`config.mk`:
```
export PLATFORM = ihp-sg13g2
export DESIGN_NAME = fir_flat
export DESIGN_NICKNAME = d
export VERILOG_FILES = /design/src/rtl/fir_if.sv /design/src/rtl/fir.sv /design/src/flat_wrapper.sv
export SDC_FILE = /design/constraint.sdc
export NUM_CORES = 1
export LEC_CHECK = 0
export ABC_CLOCK_PERIOD_IN_PS = 15650
export BUFFER_PORTS_ARGS = -buffer_cell sg13g2_buf_2
export CORE_UTILIZATION = 35
export CTS_CLUSTER_DIAMETER = 200
export DETAILED_ROUTE_END_ITERATION = 8
export PLACE_DENSITY = 0.49
export SYNTH_ARGS = -nofsm -noshare
export SYNTH_HDL_FRONTEND = slang
export SYNTH_SLANG_ARGS = --single-unit
```
`constraint.sdc`:
```
create_clock -name clk -period 15.65 [get_ports clk]
set_clock_uncertainty 0.15 [all_clocks]
set_input_delay 0.7825 -clock clk [delete_from_list [all_inputs] [get_ports clk]]
set_output_delay 0.7825 -clock clk [all_outputs]
set_load 0.02 [all_outputs]
```
`src/rtl/fir_if.sv`:
```
// Sample/result handshake bundle for the fir block.
//   in    : float32 sample from the source, valid the cycle after next was seen
//   stop  : source exhausted, sampled by the filter when it loads a sample
//   next  : one-cycle request for a new sample (filter -> source)
//   out   : float32 result, held until the next result
//   ready : one-cycle strobe marking a new result on out
// master = sample source / result sink side, slave = filter side.
interface fir_if;
    logic [31:0] in;
    logic        stop;
    logic        next;
    logic [31:0] out;
    logic        ready;

    modport master (
        output in,
        output stop,
        input  next,
        input  out,
        input  ready
    );

    modport slave (
        input  in,
        input  stop,
        output next,
        output out,
        output ready
    );
endinterface

```
`src/rtl/fir.sv`:
```
// Single-channel float32 FIR filter with one shared multiplier and adder.
// Requests a sample, shifts it into the history, then accumulates
// c[k]*x[k] for k = 0..TAPS-1 one term per cycle and strobes the result.
// Ports:
//   clk   : clock, all state on posedge
//   rst   : asynchronous active-low reset
//   bus   : fir_if.slave (in, stop, next, out, ready)
// Parameters:
//   TAPS  : number of coefficients / history depth (>= 1)
//   COEF  : packed float32 coefficients, COEF[32*k +: 32] = c[k]
// Build option:
//   FIR_SAT_EN : finite-operand overflow clamps to +/-max finite instead of Inf
module fir #(
    parameter int unsigned            TAPS = 4,
    parameter logic [32*TAPS-1:0]     COEF = {TAPS{32'h3E80_0000}}
) (
    input  logic clk,
    input  logic rst,
    fir_if.slave bus
);

    localparam int unsigned KW       = (TAPS > 1) ? $clog2(TAPS) : 1;
    localparam logic [31:0] QNAN     = 32'h7FC0_0000;
    localparam logic [30:0] INF_MAG  = 31'h7F80_0000;
`ifdef FIR_SAT_EN
    localparam logic [30:0] OVF_MAG  = 31'h7F7F_FFFF;
`else
    localparam logic [30:0] OVF_MAG  = 31'h7F80_0000;
`endif

    typedef enum logic [2:0] {
        IDLE = 3'd0,
        REQ  = 3'd1,
        LOAD = 3'd2,
        MAC  = 3'd3,
        OUT  = 3'd4,
        DONE = 3'd5
    } state_t;

    // Float32 multiply, RNE, subnormals flushed to signed zero.
    function automatic logic [31:0] fmul(input logic [31:0] a, input logic [31:0] b);
        logic              sa, sb, s;
        logic [7:0]        ea, eb;
        logic [22:0]       fa, fb;
        logic              nan_a, nan_b, inf_a, inf_b, zro_a, zro_b;
        logic [47:0]       p;
        logic [23:0]       m;
        logic              g, st, up;
        logic [24:0]       mr;
        logic [22:0]       frac;
        logic signed [9:0] e;
        logic [31:0]       r;
        {sa, ea, fa} = a;
        {sb, eb, fb} = b;
        s     = sa ^ sb;
        nan_a = (ea == 8'hFF) && (fa != 23'd0);
        nan_b = (eb == 8'hFF) && (fb != 23'd0);
        inf_a = (ea == 8'hFF) && (fa == 23'd0);
        inf_b = (eb == 8'hFF) && (fb == 23'd0);
        zro_a = (ea == 8'h00);
        zro_b = (eb == 8'h00);
        p = 48'({1'b1, fa}) * 48'({1'b1, fb});
        e = $signed({2'b00, ea}) + $signed({2'b00, eb}) - 10'sd127;
        // Product of two [1,2) mantissas lies in [1,4); renormalise on the top bit.
        if (p[47]) begin
            m  = p[47:24];
            g  = p[23];
            st = |p[22:0];
            e  = e + 10'sd1;
        end else begin
            m  = p[46:23];
            g  = p[22];
            st = |p[21:0];
        end
        up = g & (st | m[0]);
        mr = {1'b0, m} + 25'(up);
        if (mr[24]) begin
            e    = e + 10'sd1;
            frac = mr[23:1];
        end else begin
            frac = mr[22:0];
        end
        if (nan_a || nan_b)                      r = QNAN;
        else if ((inf_a && zro_b) || (zro_a && inf_b)) r = QNAN;
        else if (inf_a || inf_b)                 r = {s, INF_MAG};
        else if (zro_a || zro_b)                 r = {s, 31'd0};
        else if (e >= 10'sd255)                  r = {s, OVF_MAG};
        else if (e <= 10'sd0)                    r = {s, 31'd0};
        else                                     r = {s, e[7:0], frac};
        return r;
    endfunction

    // Float32 add, RNE, subnormals flushed to signed zero.
    function automatic logic [31:0] fadd(input logic [31:0] a, input logic [31:0] b);
        logic              sa, sb, sl;
        logic [7:0]        ea, eb, el, es, d;
        logic [22:0]       fa, fb, fl, fs;
        logic              nan_a, nan_b, inf_a, inf_b, zro_a, zro_b;
        logic [26:0]       ext_l, ext_s, sh, lost, norm;
        logic [27:0]       sum;
        logic              up;
        logic [24:0]       mr;
        logic [22:0]       frac;
        logic signed [9:0] e;
        int                lz;
        logic [31:0]       r;
        {sa, ea, fa} = a;
        {sb, eb, fb} = b;
        nan_a = (ea == 8'hFF) && (fa != 23'd0);
        nan_b = (eb == 8'hFF) && (fb != 23'd0);
        inf_a = (ea == 8'hFF) && (fa == 23'd0);
        inf_b = (eb == 8'hFF) && (fb == 23'd0);
        zro_a = (ea == 8'h00);
        zro_b = (eb == 8'h00);
        // Larger magnitude first so the subtraction never goes negative.
        if ({ea, fa} < {eb, fb}) begin
            sl = sb; el = eb; fl = fb; es = ea; fs = fa;
        end else begin
            sl = sa; el = ea; fl = fa; es = eb; fs = fb;
        end
        d     = el - es;
        ext_l = {1'b1, fl, 3'b000};
        ext_s = {1'b1, fs, 3'b000};
        // Align with guard/round bits plus a sticky bit in the LSB.
        if (d >= 8'd27) begin
            sh   = 27'd1;
            lost = 27'd0;
        end else begin
            sh    = ext_s >> d;
            lost  = ext_s & ((27'd1 << d) - 27'd1);
            sh[0] = sh[0] | (|lost);
        end
        if (sa ^ sb) sum = {1'b0, ext_l} - {1'b0, sh};
        else         sum = {1'b0, ext_l} + {1'b0, sh};
        e  = $signed({2'b00, el});
        lz = 0;
        for (int i = 0; i < 27; i++) begin
            if (sum[i]) lz = 26 - i;
        end
        if (sum[27]) begin
            norm = {sum[27:2], sum[1] | sum[0]};
            e    = e + 10'sd1;
        end else begin
            norm = sum[26:0] << lz;
            e    = e - $signed(10'(lz));
        end
        up = norm[2] & ((|norm[1:0]) | norm[3]);
        mr = {1'b0, norm[26:3]} + 25'(up);
        if (mr[24]) begin
            e    = e + 10'sd1;
            frac = mr[23:1];
        end else begin
            frac = mr[22:0];
        end
        if (nan_a || nan_b)                   r = QNAN;
        else if (inf_a && inf_b && (sa != sb)) r = QNAN;
        else if (inf_a)                       r = {sa, INF_MAG};
        else if (inf_b)                       r = {sb, INF_MAG};
        else if (zro_a && zro_b)              r = {sa & sb, 31'd0};
        else if (zro_a)                       r = b;
        else if (zro_b)                       r = a;
        else if (sum == 28'd0)                r = 32'd0;
        else if (e >= 10'sd255)               r = {sl, OVF_MAG};
        else if (e <= 10'sd0)                 r = {sl, 31'd0};
        else                                  r = {sl, e[7:0], frac};
        return r;
    endfunction

    state_t          state, state_d;
    logic [KW-1:0]   k, k_d;
    logic [31:0]     acc, acc_d;
    logic [31:0]     out_q, out_d;
    logic            next_q, next_d;
    logic            ready_q, ready_d;
    logic            shift_en;
    logic [31:0]     hist [TAPS];
    logic [31:0]     c_k, prod_c, sum_c;

    // Shared MAC datapath for the current tap.
    always_comb begin
        c_k    = COEF[32*int'(k) +: 32];
        prod_c = fmul(c_k, hist[k]);
        sum_c  = fadd(acc, prod_c);
    end

    // State register.
    always_ff @(posedge clk or negedge rst) begin
        if (!rst) state <= IDLE;
        else      state <= state_d;
    end

    // Next-state and registered-output logic; next/ready/out follow the state being entered.
    always_comb begin
        state_d  = state;
        k_d      = k;
        acc_d    = acc;
        out_d    = out_q;
        shift_en = 1'b0;
        next_d   = 1'b0;
        ready_d  = 1'b0;
        case (state)
            IDLE: state_d = REQ;
            REQ:  state_d = LOAD;
            LOAD: begin
                if (bus.stop) begin
                    state_d = DONE;
                end else begin
                    shift_en = 1'b1;
                    acc_d    = 32'd0;
                    k_d      = '0;
                    state_d  = MAC;
                end
            end
            MAC: begin
                acc_d = sum_c;
                if (k == KW'(TAPS - 1)) state_d = OUT;
                else                    k_d     = k + KW'(1);
            end
            OUT:     state_d = REQ;
            DONE:    state_d = DONE;
            default: state_d = IDLE;
        endcase
        next_d  = (state_d == REQ);
        ready_d = (state_d == OUT);
        if (state_d == OUT) out_d = acc_d;
    end

    // Datapath and output registers.
    always_ff @(posedge clk or negedge rst) begin
        if (!rst) begin
            k       <= '0;
            acc     <= 32'd0;
            out_q   <= 32'd0;
            next_q  <= 1'b0;
            ready_q <= 1'b0;
            for (int i = 0; i < TAPS; i++) hist[i] <= 32'd0;
        end else begin
            k       <= k_d;
            acc     <= acc_d;
            out_q   <= out_d;
            next_q  <= next_d;
            ready_q <= ready_d;
            if (shift_en) begin
                for (int i = TAPS - 1; i > 0; i--) hist[i] <= hist[i-1];
                hist[0] <= bus.in;
            end
        end
    end

    assign bus.next  = next_q;
    assign bus.ready = ready_q;
    assign bus.out   = out_q;

endmodule

```
`src/flat_wrapper.sv`:
```
// flat-port wrapper written by rule: the top's interface ports become plain ports
module fir_flat 
#(
    parameter int unsigned            TAPS = 4,
    parameter logic [32*TAPS-1:0]     COEF = {TAPS{32'h3E80_0000}}
)
  (clk, rst, bus_in, bus_stop, bus_next, bus_out, bus_ready);
  fir_if bus_i ();
  input  logic clk;
  input  logic rst;
  input wire logic [$bits(bus_i.in)-1:0] bus_in;
  input wire logic [$bits(bus_i.stop)-1:0] bus_stop;
  output wire logic [$bits(bus_i.next)-1:0] bus_next;
  output wire logic [$bits(bus_i.out)-1:0] bus_out;
  output wire logic [$bits(bus_i.ready)-1:0] bus_ready;
  assign bus_i.in = bus_in;
  assign bus_i.stop = bus_stop;
  assign bus_next = bus_i.next;
  assign bus_out = bus_i.out;
  assign bus_ready = bus_i.ready;
  fir #(.TAPS(TAPS), .COEF(COEF)) u_core (.clk(clk), .rst(rst), .bus(bus_i));
endmodule
```
=== Word level (Yosys, flattened, before mapping) ===
Cells that the tools add are included.
Widths: inputs -> output; s select.

* Register bits after elaboration: 199
* Input bits: 35
* Output and inout bits: 34
* Logic and storage cells: 174

* Add/subtract/negate cells: 14
* $mul: 1
* Magnitude comparators: 7
* Equality and inequality tests: 15
* Shift operators: 4
* Multiplexer cells: 73
* Bitwise logic cells: 11
* Reductions and logical operators: 39

{| class="wikitable"
|+ Operators by type and width
! cell !! count
|-
| $mux 32 || 13
|-
| $mux 31 || 6
|-
| $mux 5 || 27
|-
| $shiftx 128x8->32 const A || 1
|-
| $logic_not 23->1 || 4
|-
| $mux 23 || 4
|-
| $reduce_bool 23->1 || 4
|-
| $bmux 32 s2 || 1
|-
| $pmux 32 s2 || 1
|-
| $mux 27 || 2
|-
| $add 24x1->25 || 2
|-
| $mul 24x24->48 || 1
|-
| $mux 10 || 4
|-
| $eq 8x8->1 const B || 4
|-
| $logic_not 8->1 || 4
|-
| $lt 31x31->1 || 1
|-
| $add 10x2->10 const B || 3
|-
| $add 27x27->28 || 1
|-
| $logic_not 28->1 || 1
|-
| $mux 28 || 1
|-
| $sub 27x27->28 || 1
|-
| $and 27x27->27 || 1
|-
| $reduce_or 27->1 || 1
|-
| $shl 1x8->27 const A || 1
|-
| 38 further kinds || 75
|}

=== Depth between registers and ports, before layout ===
Gate-level depths: netlist of the first run.

* Word-level depth: 75
* Depth in mapped cells: 62
* Depth with buffers taken out: 35

=== Least setup slack after synthesis of the first run ===
No wires, ideal clock.

* Path type: reg-to-reg
* Start point: register u_core.k[0]
* End point: register u_core.out_q[15] (netlist: u_core.bus.out[15])
* Setup time: 0.117 ns
* Arrival: 6.739 ns
* Required time: 15.383 ns
* Path slack: 8.644 ns
* Cell stages (with the launch flop): 55
* Path buffers: 20
* Period minus slack after synthesis: 7.006 ns
* Cells stage by stage: dfrbpq_1 > buf_16 > buf_8 > mux4_1 > nor4_2 > nand4_1 > o21ai_1 > buf_4 > and3_1 > buf_8 > xnor2_1 > and4_1 > and4_1 > a21o_1 > buf_8 > buf_16 > buf_8 > mux4_1 > [19 not listed] > or3_1 > o21ai_1 > buf_8 > buf_16 > mux4_1 > mux2_1 > a221oi_1 > nand3_1 > nor3_2 > and3_1 > buf_8 > a21oi_2 > a21oi_2 > nand4_1 > buf_4 > buf_16 > o21ai_1 > a21o_1

* Word-level cells in the longest chain between the ends: 75
* Elaborated cells between the ends (all ways): 135
* Classes of those cells: add/sub: 13; mul: 1; order compare: 6; eq/ne: 6; shift: 4; mux: 65; bitwise: 10; reduce/logical: 30

{| class="wikitable"
|+ RTL lines
! element !! RTL line !! source
|-
| start: declaration || fir.sv:170 || <nowiki>logic [KW-1:0] k, k_d;</nowiki>
|-
| start signal: assignment || fir.sv:238 || <nowiki>k <= k_d;</nowiki>
|-
| branches (longest 75 deep; another with $mul 24x24->48) || n/a ||
|-
| end signal: assignment || fir.sv:240 || <nowiki>out_q <= out_d;</nowiki>
|-
| end: declaration || fir.sv:172 || <nowiki>logic [31:0] out_q, out_d;</nowiki>
|}

Parallel ways; which one is timed is not known. The select of a mux whose other input is x is not followed.
A chain may end at the register's enable or synchronous reset.

=== Final worst setup path of the first run ===
* Start point: register u_core.k[0]
* End point: register u_core.out_q[20] (netlist: u_core.bus.out[20])

Same word-level chain as after synthesis.

==> impl_metrics.tcl, run 1 <==
set metrics [dict create \
    synthesis.area_per_instance_um2 13.93 \
    syn2layout_area_growth_pct -1.802 \
    critPathTopFamily "simple AND/OR/NAND/NOR gates" \
    muxShareOfSynthArea_pct 16.63 \
    cts.sinks 199 \
    clockBufferDepth 3 \
    maximum_number_of_pins_on_one_net_before_global_route_repair 17 \
    routed_via_density 7.990 \
    critical_path.endpoint_type "flip-flop" \
    postSynthRegisterBits 199 \
    grt_antenna_before_repair 0 \
    synth_xor_area_share_pct 2.844 \
    routed_wirelength_um 130300 \
    stage_delay_of_the_slowest_cell_on_the_critical_path_ns 0.53 \
    drc_errors 0 \
    vias 24830 \
    core_region_area_um2 125000 \
    grtUsagemetal3_pct 17.44 \
    cp_max_fo 8 \
    synth-compound-area-share_pct 19.68 \
    part_of_the_yosys_area_used_for_sequential_elements_pct 21.95 \
    grt_usage_pct 10.75 \
    worst_setup_hold_path_clk_slew_ns 0.02 \
    critPathLaunchType "flip-flop" \
    worstSkewPairLatency_ns 0.30 \
    detailedPlacementHpwl_um 110000 \
    yosysUniqueCellTypes 43 \
    postRouteAntennaNets 0 \
    postcts_resize_cnt 0 \
    final.min_clock_period_ns 12.06 \
    port_buffers 68 \
    finalMaxSlewViolations 0 \
    path_class "reg -> reg" \
    synthCells 3189 \
    die_area_um2 153000 \
    antennaDiodeCount 0 \
    worstPathArrival_ns 12.09 \
    globalplace.congestion 0.5578 \
    required_ns 15.68 \
    drv_cap 0 \
    synth_area_um2 44410 \
    placementRows 93 \
    hold_path.class "reg -> reg" \
    cts.htree.levels 5 \
    synth.net_count 3224 \
    synth_simple_gate_area_share_pct 25.17 \
    critical-path-slowest-cell "sg13g2_nand3_1" \
    dieHeight_um 391.2 \
    layout.core_utilization_pct 34.88 \
    max_fanout_violation_count 1 \
    use_metal4_pct 1.291 \
    postCtsHoldBufs 0 \
    tightest_slew_margin_relative_to_the_limit_pct 73.87 \
    crit_buf_inv 16 \
    tritoncts.num_buffers 49 \
    synth_comb_area_leader "simple AND/OR/NAND/NOR gates" \
    ys.flop_type "sg13g2_dfrbpq_1" \
    initial_core_util_pct 35.52 \
    grt_setup_unrepaired "false" \
    nFillCells 8265 \
    grt_pass1_wl_um 188400 \
    cts_root_buffer "sg13g2_buf_16" \
    outcome "finished, violations left" \
    failed_checks "fanout limit" \
    drt_first_pass_iters 5 \
    least_margin_pin_slew_ns 0.6551 \
    drt_first_iter_violations 2197 \
    n_tap_cell 0 \
    final_hold_viol_count 0 \
    totalNegativeSetupSlack_ns 0 \
    grt_most_used_layer "Metal2" \
    setup_viol 0 \
    fin_crit_share_pct 77.06 \
    cpMostUsedCell "sg13g2_buf_1" \
    drive_above_1_share_pct 5.986 \
    yosysWarningCount 1 \
    overflow 0 \
    place.detailed.instances 3051 \
    metal2_usage_pct 24.97 \
    final_net_count 3137 \
    boundaryPins 69 \
    via_count_of_the_first_global_routing_pass 23820 \
    cts_tree "built" \
    wire_per_inst_um 41.93 \
    hold-worst-slack_ns 0.1377 \
    max_clock_freq_ghz 0.08291 \
    chipWidth_um 391.2 \
    layout.cells.non_filler 3107 \
    post-cts-setup-buffer-count 0 \
]
[through the flow]
stage          setup slack [ns]  cell area [um2]
6_report                  3.589            43610
2_1_floorplan             8.644            44410
5_1_grt                   2.829            43610
4_1_cts                   3.793            43610
3_3_place_gp              4.264            41350
3_5_place_dp              3.865            41350
[tightest hold or removal path, cell delays in order (launching register included)]
cell and delay, ns:
sg13g2_dfrbpq_1 0.17, sg13g2_nand2_1 0.04, sg13g2_o21ai_1 0.04
[routing by layer]
metal	vias up	routed length, um
Metal5	-	497
Metal4	34	10710
Metal3	1294	59220
Metal2	12090	59830
Metal1	11410	-
[final timing paths]
kind | cells past startpoint | slack (ns) | to | from
max | 50 | 3.59 | u_core.bus.out[20]$_DFFE_PN0P_ | u_core.k[0]$_DFFE_PN0P_
min | 2 | 0.14 | u_core.bus.out[19]$_DFFE_PN0P_ | u_core.bus.out[19]$_DFFE_PN0P_
max reg2reg | 50 | 3.59 | u_core.bus.out[20]$_DFFE_PN0P_ | u_core.k[0]$_DFFE_PN0P_
min reg2reg | 2 | 0.14 | u_core.bus.out[19]$_DFFE_PN0P_ | u_core.bus.out[19]$_DFFE_PN0P_
max in group asynchronous | 7 | 13.31 | u_core.hist[119]$_DFFE_PN0P_ | rst
min in group asynchronous | 1 | 0.52 | u_core.hist[95]$_DFFE_PN0P_ | rst
[layout make-up]
cell class / instances / area [um2] / share of cell area [%]
inverter: 80 / 435.5 / 0.9985
multi-input combinational: 2431 / 28570 / 65.51
clock buffer: 49 / 2223 / 5.097
clock inverter: 7 / 38.10 / 0.08737
timing repair buffer: 341 / 2598 / 5.958
sequential: 199 / 9749 / 22.35
[Yosys cell counts, types with 55 or more instances]
cell type | number | share of area [%]
sg13g2_buf_2 | 118 | 2.4
sg13g2_mux4_1 | 88 | 7.6
sg13g2_a21o_1 | 146 | 4.2
sg13g2_buf_8 | 55 | 2.9
sg13g2_mux2_1 | 219 | 8.9
sg13g2_and2_1 | 162 | 3.3
sg13g2_a221oi_1 | 120 | 3.9
sg13g2_nand2_1 | 248 | 4.1
sg13g2_buf_4 | 111 | 3.6
sg13g2_nor3_1 | 94 | 1.9
sg13g2_xnor2_1 | 66 | 2.2
sg13g2_dfrbpq_1 | 199 | 22
sg13g2_nor2_1 | 235 | 3.8
sg13g2_nand2b_1 | 60 | 1.2
sg13g2_nand4_1 | 55 | 1.3
sg13g2_nand3_1 | 115 | 2.3
sg13g2_inv_1 | 80 | 0.98
sg13g2_buf_1 | 184 | 3.0
sg13g2_a21oi_1 | 196 | 4.0
sg13g2_o21ai_1 | 238 | 4.9
sg13g2_a22oi_1 | 87 | 2.1
[state kept, by name (all words and copies together), names as in the netlist]
signal            cells
u_core.bus.ready      1
u_core.acc           32
u_core.bus.next       1
u_core.state          3
u_core.k              2
u_core.hist         128
u_core.bus.out       32
[logic make-up after synthesis]
family / after synthesis
buffers and inverters: 559
and+or+nand+nor: 1229
xor gates and xnor gates: 87
muxes: 310
AOI/OAI and AO/OA: 805
DFF: 199
[placed cells by master (no fill, tap or decap), types with 120 or more instances in the layout]
cell	n
sg13g2_buf_1	273
sg13g2_mux2_1	219
sg13g2_a221oi_1	120
sg13g2_nor2_1	235
sg13g2_a21oi_1	196
sg13g2_a21o_1	146
sg13g2_and2_1	162
sg13g2_nand2_1	248
sg13g2_o21ai_1	238
sg13g2_dfrbpq_1	199
Power of run 1 is left out: the tool's default activity adds up to more than one toggle a clock period on the data nets, which glitch-free logic cannot reach.
==> inputs of run 2 (changes only) <==
- ABC_CLOCK_PERIOD_IN_PS: 15650 -> 10000
- PLACE_DENSITY: 0.49 -> 0.51
- clock period: 15.65 -> 10 ns (I/O delays scaled with it)
==> run 2 against run 1 <==
Net effect: the run still ends with fanout limit unresolved; cell area increased by 2.9%; wire length up 1.8%; first-iteration DRC count is 7.0% higher; critical endpoint is now u_core.bus.out[13]$_DFFE_PN0P_; highest routed layer unchanged.
==> impl_metrics.tcl, run 2 (synthesized netlist as in run 1, its figures left out) <==
set metrics [dict create \
    flip_flop_count_of_the_largest_register_after_layout 128 \
    maximum_number_of_pins_on_one_net_before_global_route_repair 17 \
    clockBufferDepth 3 \
    placementRows 93 \
    boundaryPins 69 \
    critPathTopFamily "compound AO/OA/AOI/OAI gates" \
    grt_usage_pct 10.89 \
    syn2layout_area_growth_pct 1.038 \
    layout_commonest_cell "sg13g2_buf_1" \
    hold_end "u_core.bus.out[19]$_DFFE_PN0P_" \
    worstSkewPairLatency_ns 0.29 \
    setup_viol 0 \
    globalplace.congestion 0.6015 \
    r2r_setup_slack_ns 0.49 \
    cts.htree.levels 5 \
    outcome "finished, violations left" \
    routed_via_density 7.811 \
    antennaDiodeCount 0 \
    routed_wirelength_um 132600 \
    cts.sinks 199 \
    failed_checks "fanout limit" \
    grt_setup_unrepaired "false" \
    number_of_cells_on_the_worst_reg_to_reg_path 48 \
    most-common-layout-cells "sg13g2_buf_1 (387), sg13g2_nand2_1 (247), sg13g2_o21ai_1 (238)" \
    totalNegativeSetupSlack_ns 0 \
    grt_antenna_before_repair 1 \
    port_buffers 68 \
    cts_root_buffer "sg13g2_buf_16" \
    worstPathArrival_ns 9.54 \
    drive_above_1_share_pct 6.875 \
    tritoncts.num_buffers 49 \
    wire_per_inst_um 40.71 \
    grt_pass1_wl_um 191400 \
    critical_path.endpoint_type "flip-flop" \
    drt_first_iter_violations 2351 \
    drc_errors 0 \
    initial_core_util_pct 35.52 \
    worstReg2RegStart "u_core.k[1]$_DFFE_PN0P_" \
    fin_crit_share_pct 95.11 \
    die_area_um2 153000 \
    hold_path_startpoint "u_core.bus.out[19]$_DFFE_PN0P_" \
    max_clock_freq_ghz 0.1051 \
    least_margin_pin_slew_ns 0.7010 \
    critPathLaunchType "flip-flop" \
    crit_buf_inv 14 \
    dieHeight_um 391.2 \
    vias 25450 \
    tightest_slew_margin_relative_to_the_limit_pct 72.04 \
    worst_setup_hold_path_clk_slew_ns 0.02 \
    chipWidth_um 391.2 \
    regMostFlops "u_core.hist" \
    overflow 0 \
    finalMaxSlewViolations 0 \
    path_class "reg -> reg" \
    final_net_count 3288 \
    postRouteAntennaNets 0 \
    cts_tree "built" \
    postCtsHoldBufs 0 \
    stage_delay_of_the_slowest_cell_on_the_critical_path_ns 0.34 \
    drt_first_pass_iters 7 \
    required_ns 10.03 \
    regToRegEndpoint "u_core.bus.out[13]$_DFFE_PN0P_" \
    whs_path_depth 2 \
    final.min_clock_period_ns 9.511 \
    cpMostUsedCell "sg13g2_buf_1" \
    max_fanout_violation_count 1 \
    cp_max_fo 8 \
    n_tap_cell 0 \
    via_count_of_the_first_global_routing_pass 24600 \
    final_hold_viol_count 0 \
    core_region_area_um2 125000 \
    detailedPlacementHpwl_um 111800 \
    hold_path.class "reg -> reg" \
    critical-path-slowest-cell "sg13g2_mux4_1" \
    drv_cap 0 \
]
==> run 2: changes by cell type in the layout (fill, tap and decap cells not counted) <==
cell / delta
sg13g2_nand2_2: +1
sg13g2_nand2_1: -1
sg13g2_buf_8: +5
sg13g2_buf_1: +114
sg13g2_buf_2: +28
sg13g2_buf_4: +4
==> run 2: worst max path at each step <==
| stage | from | end | slack [ns] | depth (start not counted) |
|---|---|---|---|---|
| final | u_core.k[1]$_DFFE_PN0P_ | u_core.bus.out[13]$_DFFE_PN0P_ | 0.49 | 48 |
| after CTS | u_core.k[0]$_DFFE_PN0P_ | u_core.bus.out[0]$_DFFE_PN0P_ | 0.59 | 49 |
| after detailed placement | u_core.k[0]$_DFFE_PN0P_ | u_core.bus.out[0]$_DFFE_PN0P_ | 0.62 | 49 |
| after global routing | u_core.k[1]$_DFFE_PN0P_ | u_core.bus.out[0]$_DFFE_PN0P_ | 0.04 | 49 |
| after floorplan | u_core.k[0]$_DFFE_PN0P_ | u_core.bus.out[15]$_DFFE_PN0P_ | 2.99 | 54 |
| after global placement | u_core.k[0]$_DFFE_PN0P_ | u_core.bus.out[10]$_DFFE_PN0P_ | 0.86 | 45 |
==> run 2: timing repair <==
| item | CTS | global route |
|---|---|---|
| gates resized for setup | 0 | 4 |
| setup endpoints to repair | 0 | 61 |
| setup buffers | 0 | 1 |
==> run 2: tightest hold or removal path, cell delays in order (launching register included) <==
cell	delay, ns
sg13g2_dfrbpq_1	0.17
sg13g2_nand2_1	0.03
sg13g2_o21ai_1	0.05
==> run 2: stage by stage <==
step / instance area, um2 / hold WS [ns] / utilization, % / instances / worst slack (ns)
global route: 44870 / 0.1406 / 35.89 / 3258 / 0.04244
detailed placement: 42590 / 0.1351 / 34.06 / 3201 / 0.6224
floorplan: 44410 / 0.1491 / - / 3189 / 2.994
CTS: 44850 / 0.1415 / 35.87 / 3257 / 0.5853
global placement: 42590 / 0.1284 / 34.06 / 3201 / 0.8586
finish: 44870 / 0.1405 / 35.89 / 3258 / 0.4890
==> run 2: per-layer routing <==
metal | GRT usage (%) | vias up | wire length [um] | share of wire, %
Metal3 | 17.76 | 1375 | 60340 | 45
Metal4 | 1.470 | 53 | 12150 | 9.2
Metal2 | 24.89 | 12320 | 59370 | 45
Metal1 | - | 11710 | - | -
Metal5 | 0.1667 | - | 760 | 0.57
==> run 2: final cells by class <==
cell class / instances / area, um2
repair buffers: 492 / 3856
flip-flops and latches: 199 / 9749
fillers: 8246 / 80160
multi-input cells: 2431 / 28570
inverters: 80 / 435.5
clock buffers: 49 / 2223
clock inverters: 7 / 38.10
Power of run 2 is left out for the same reason.
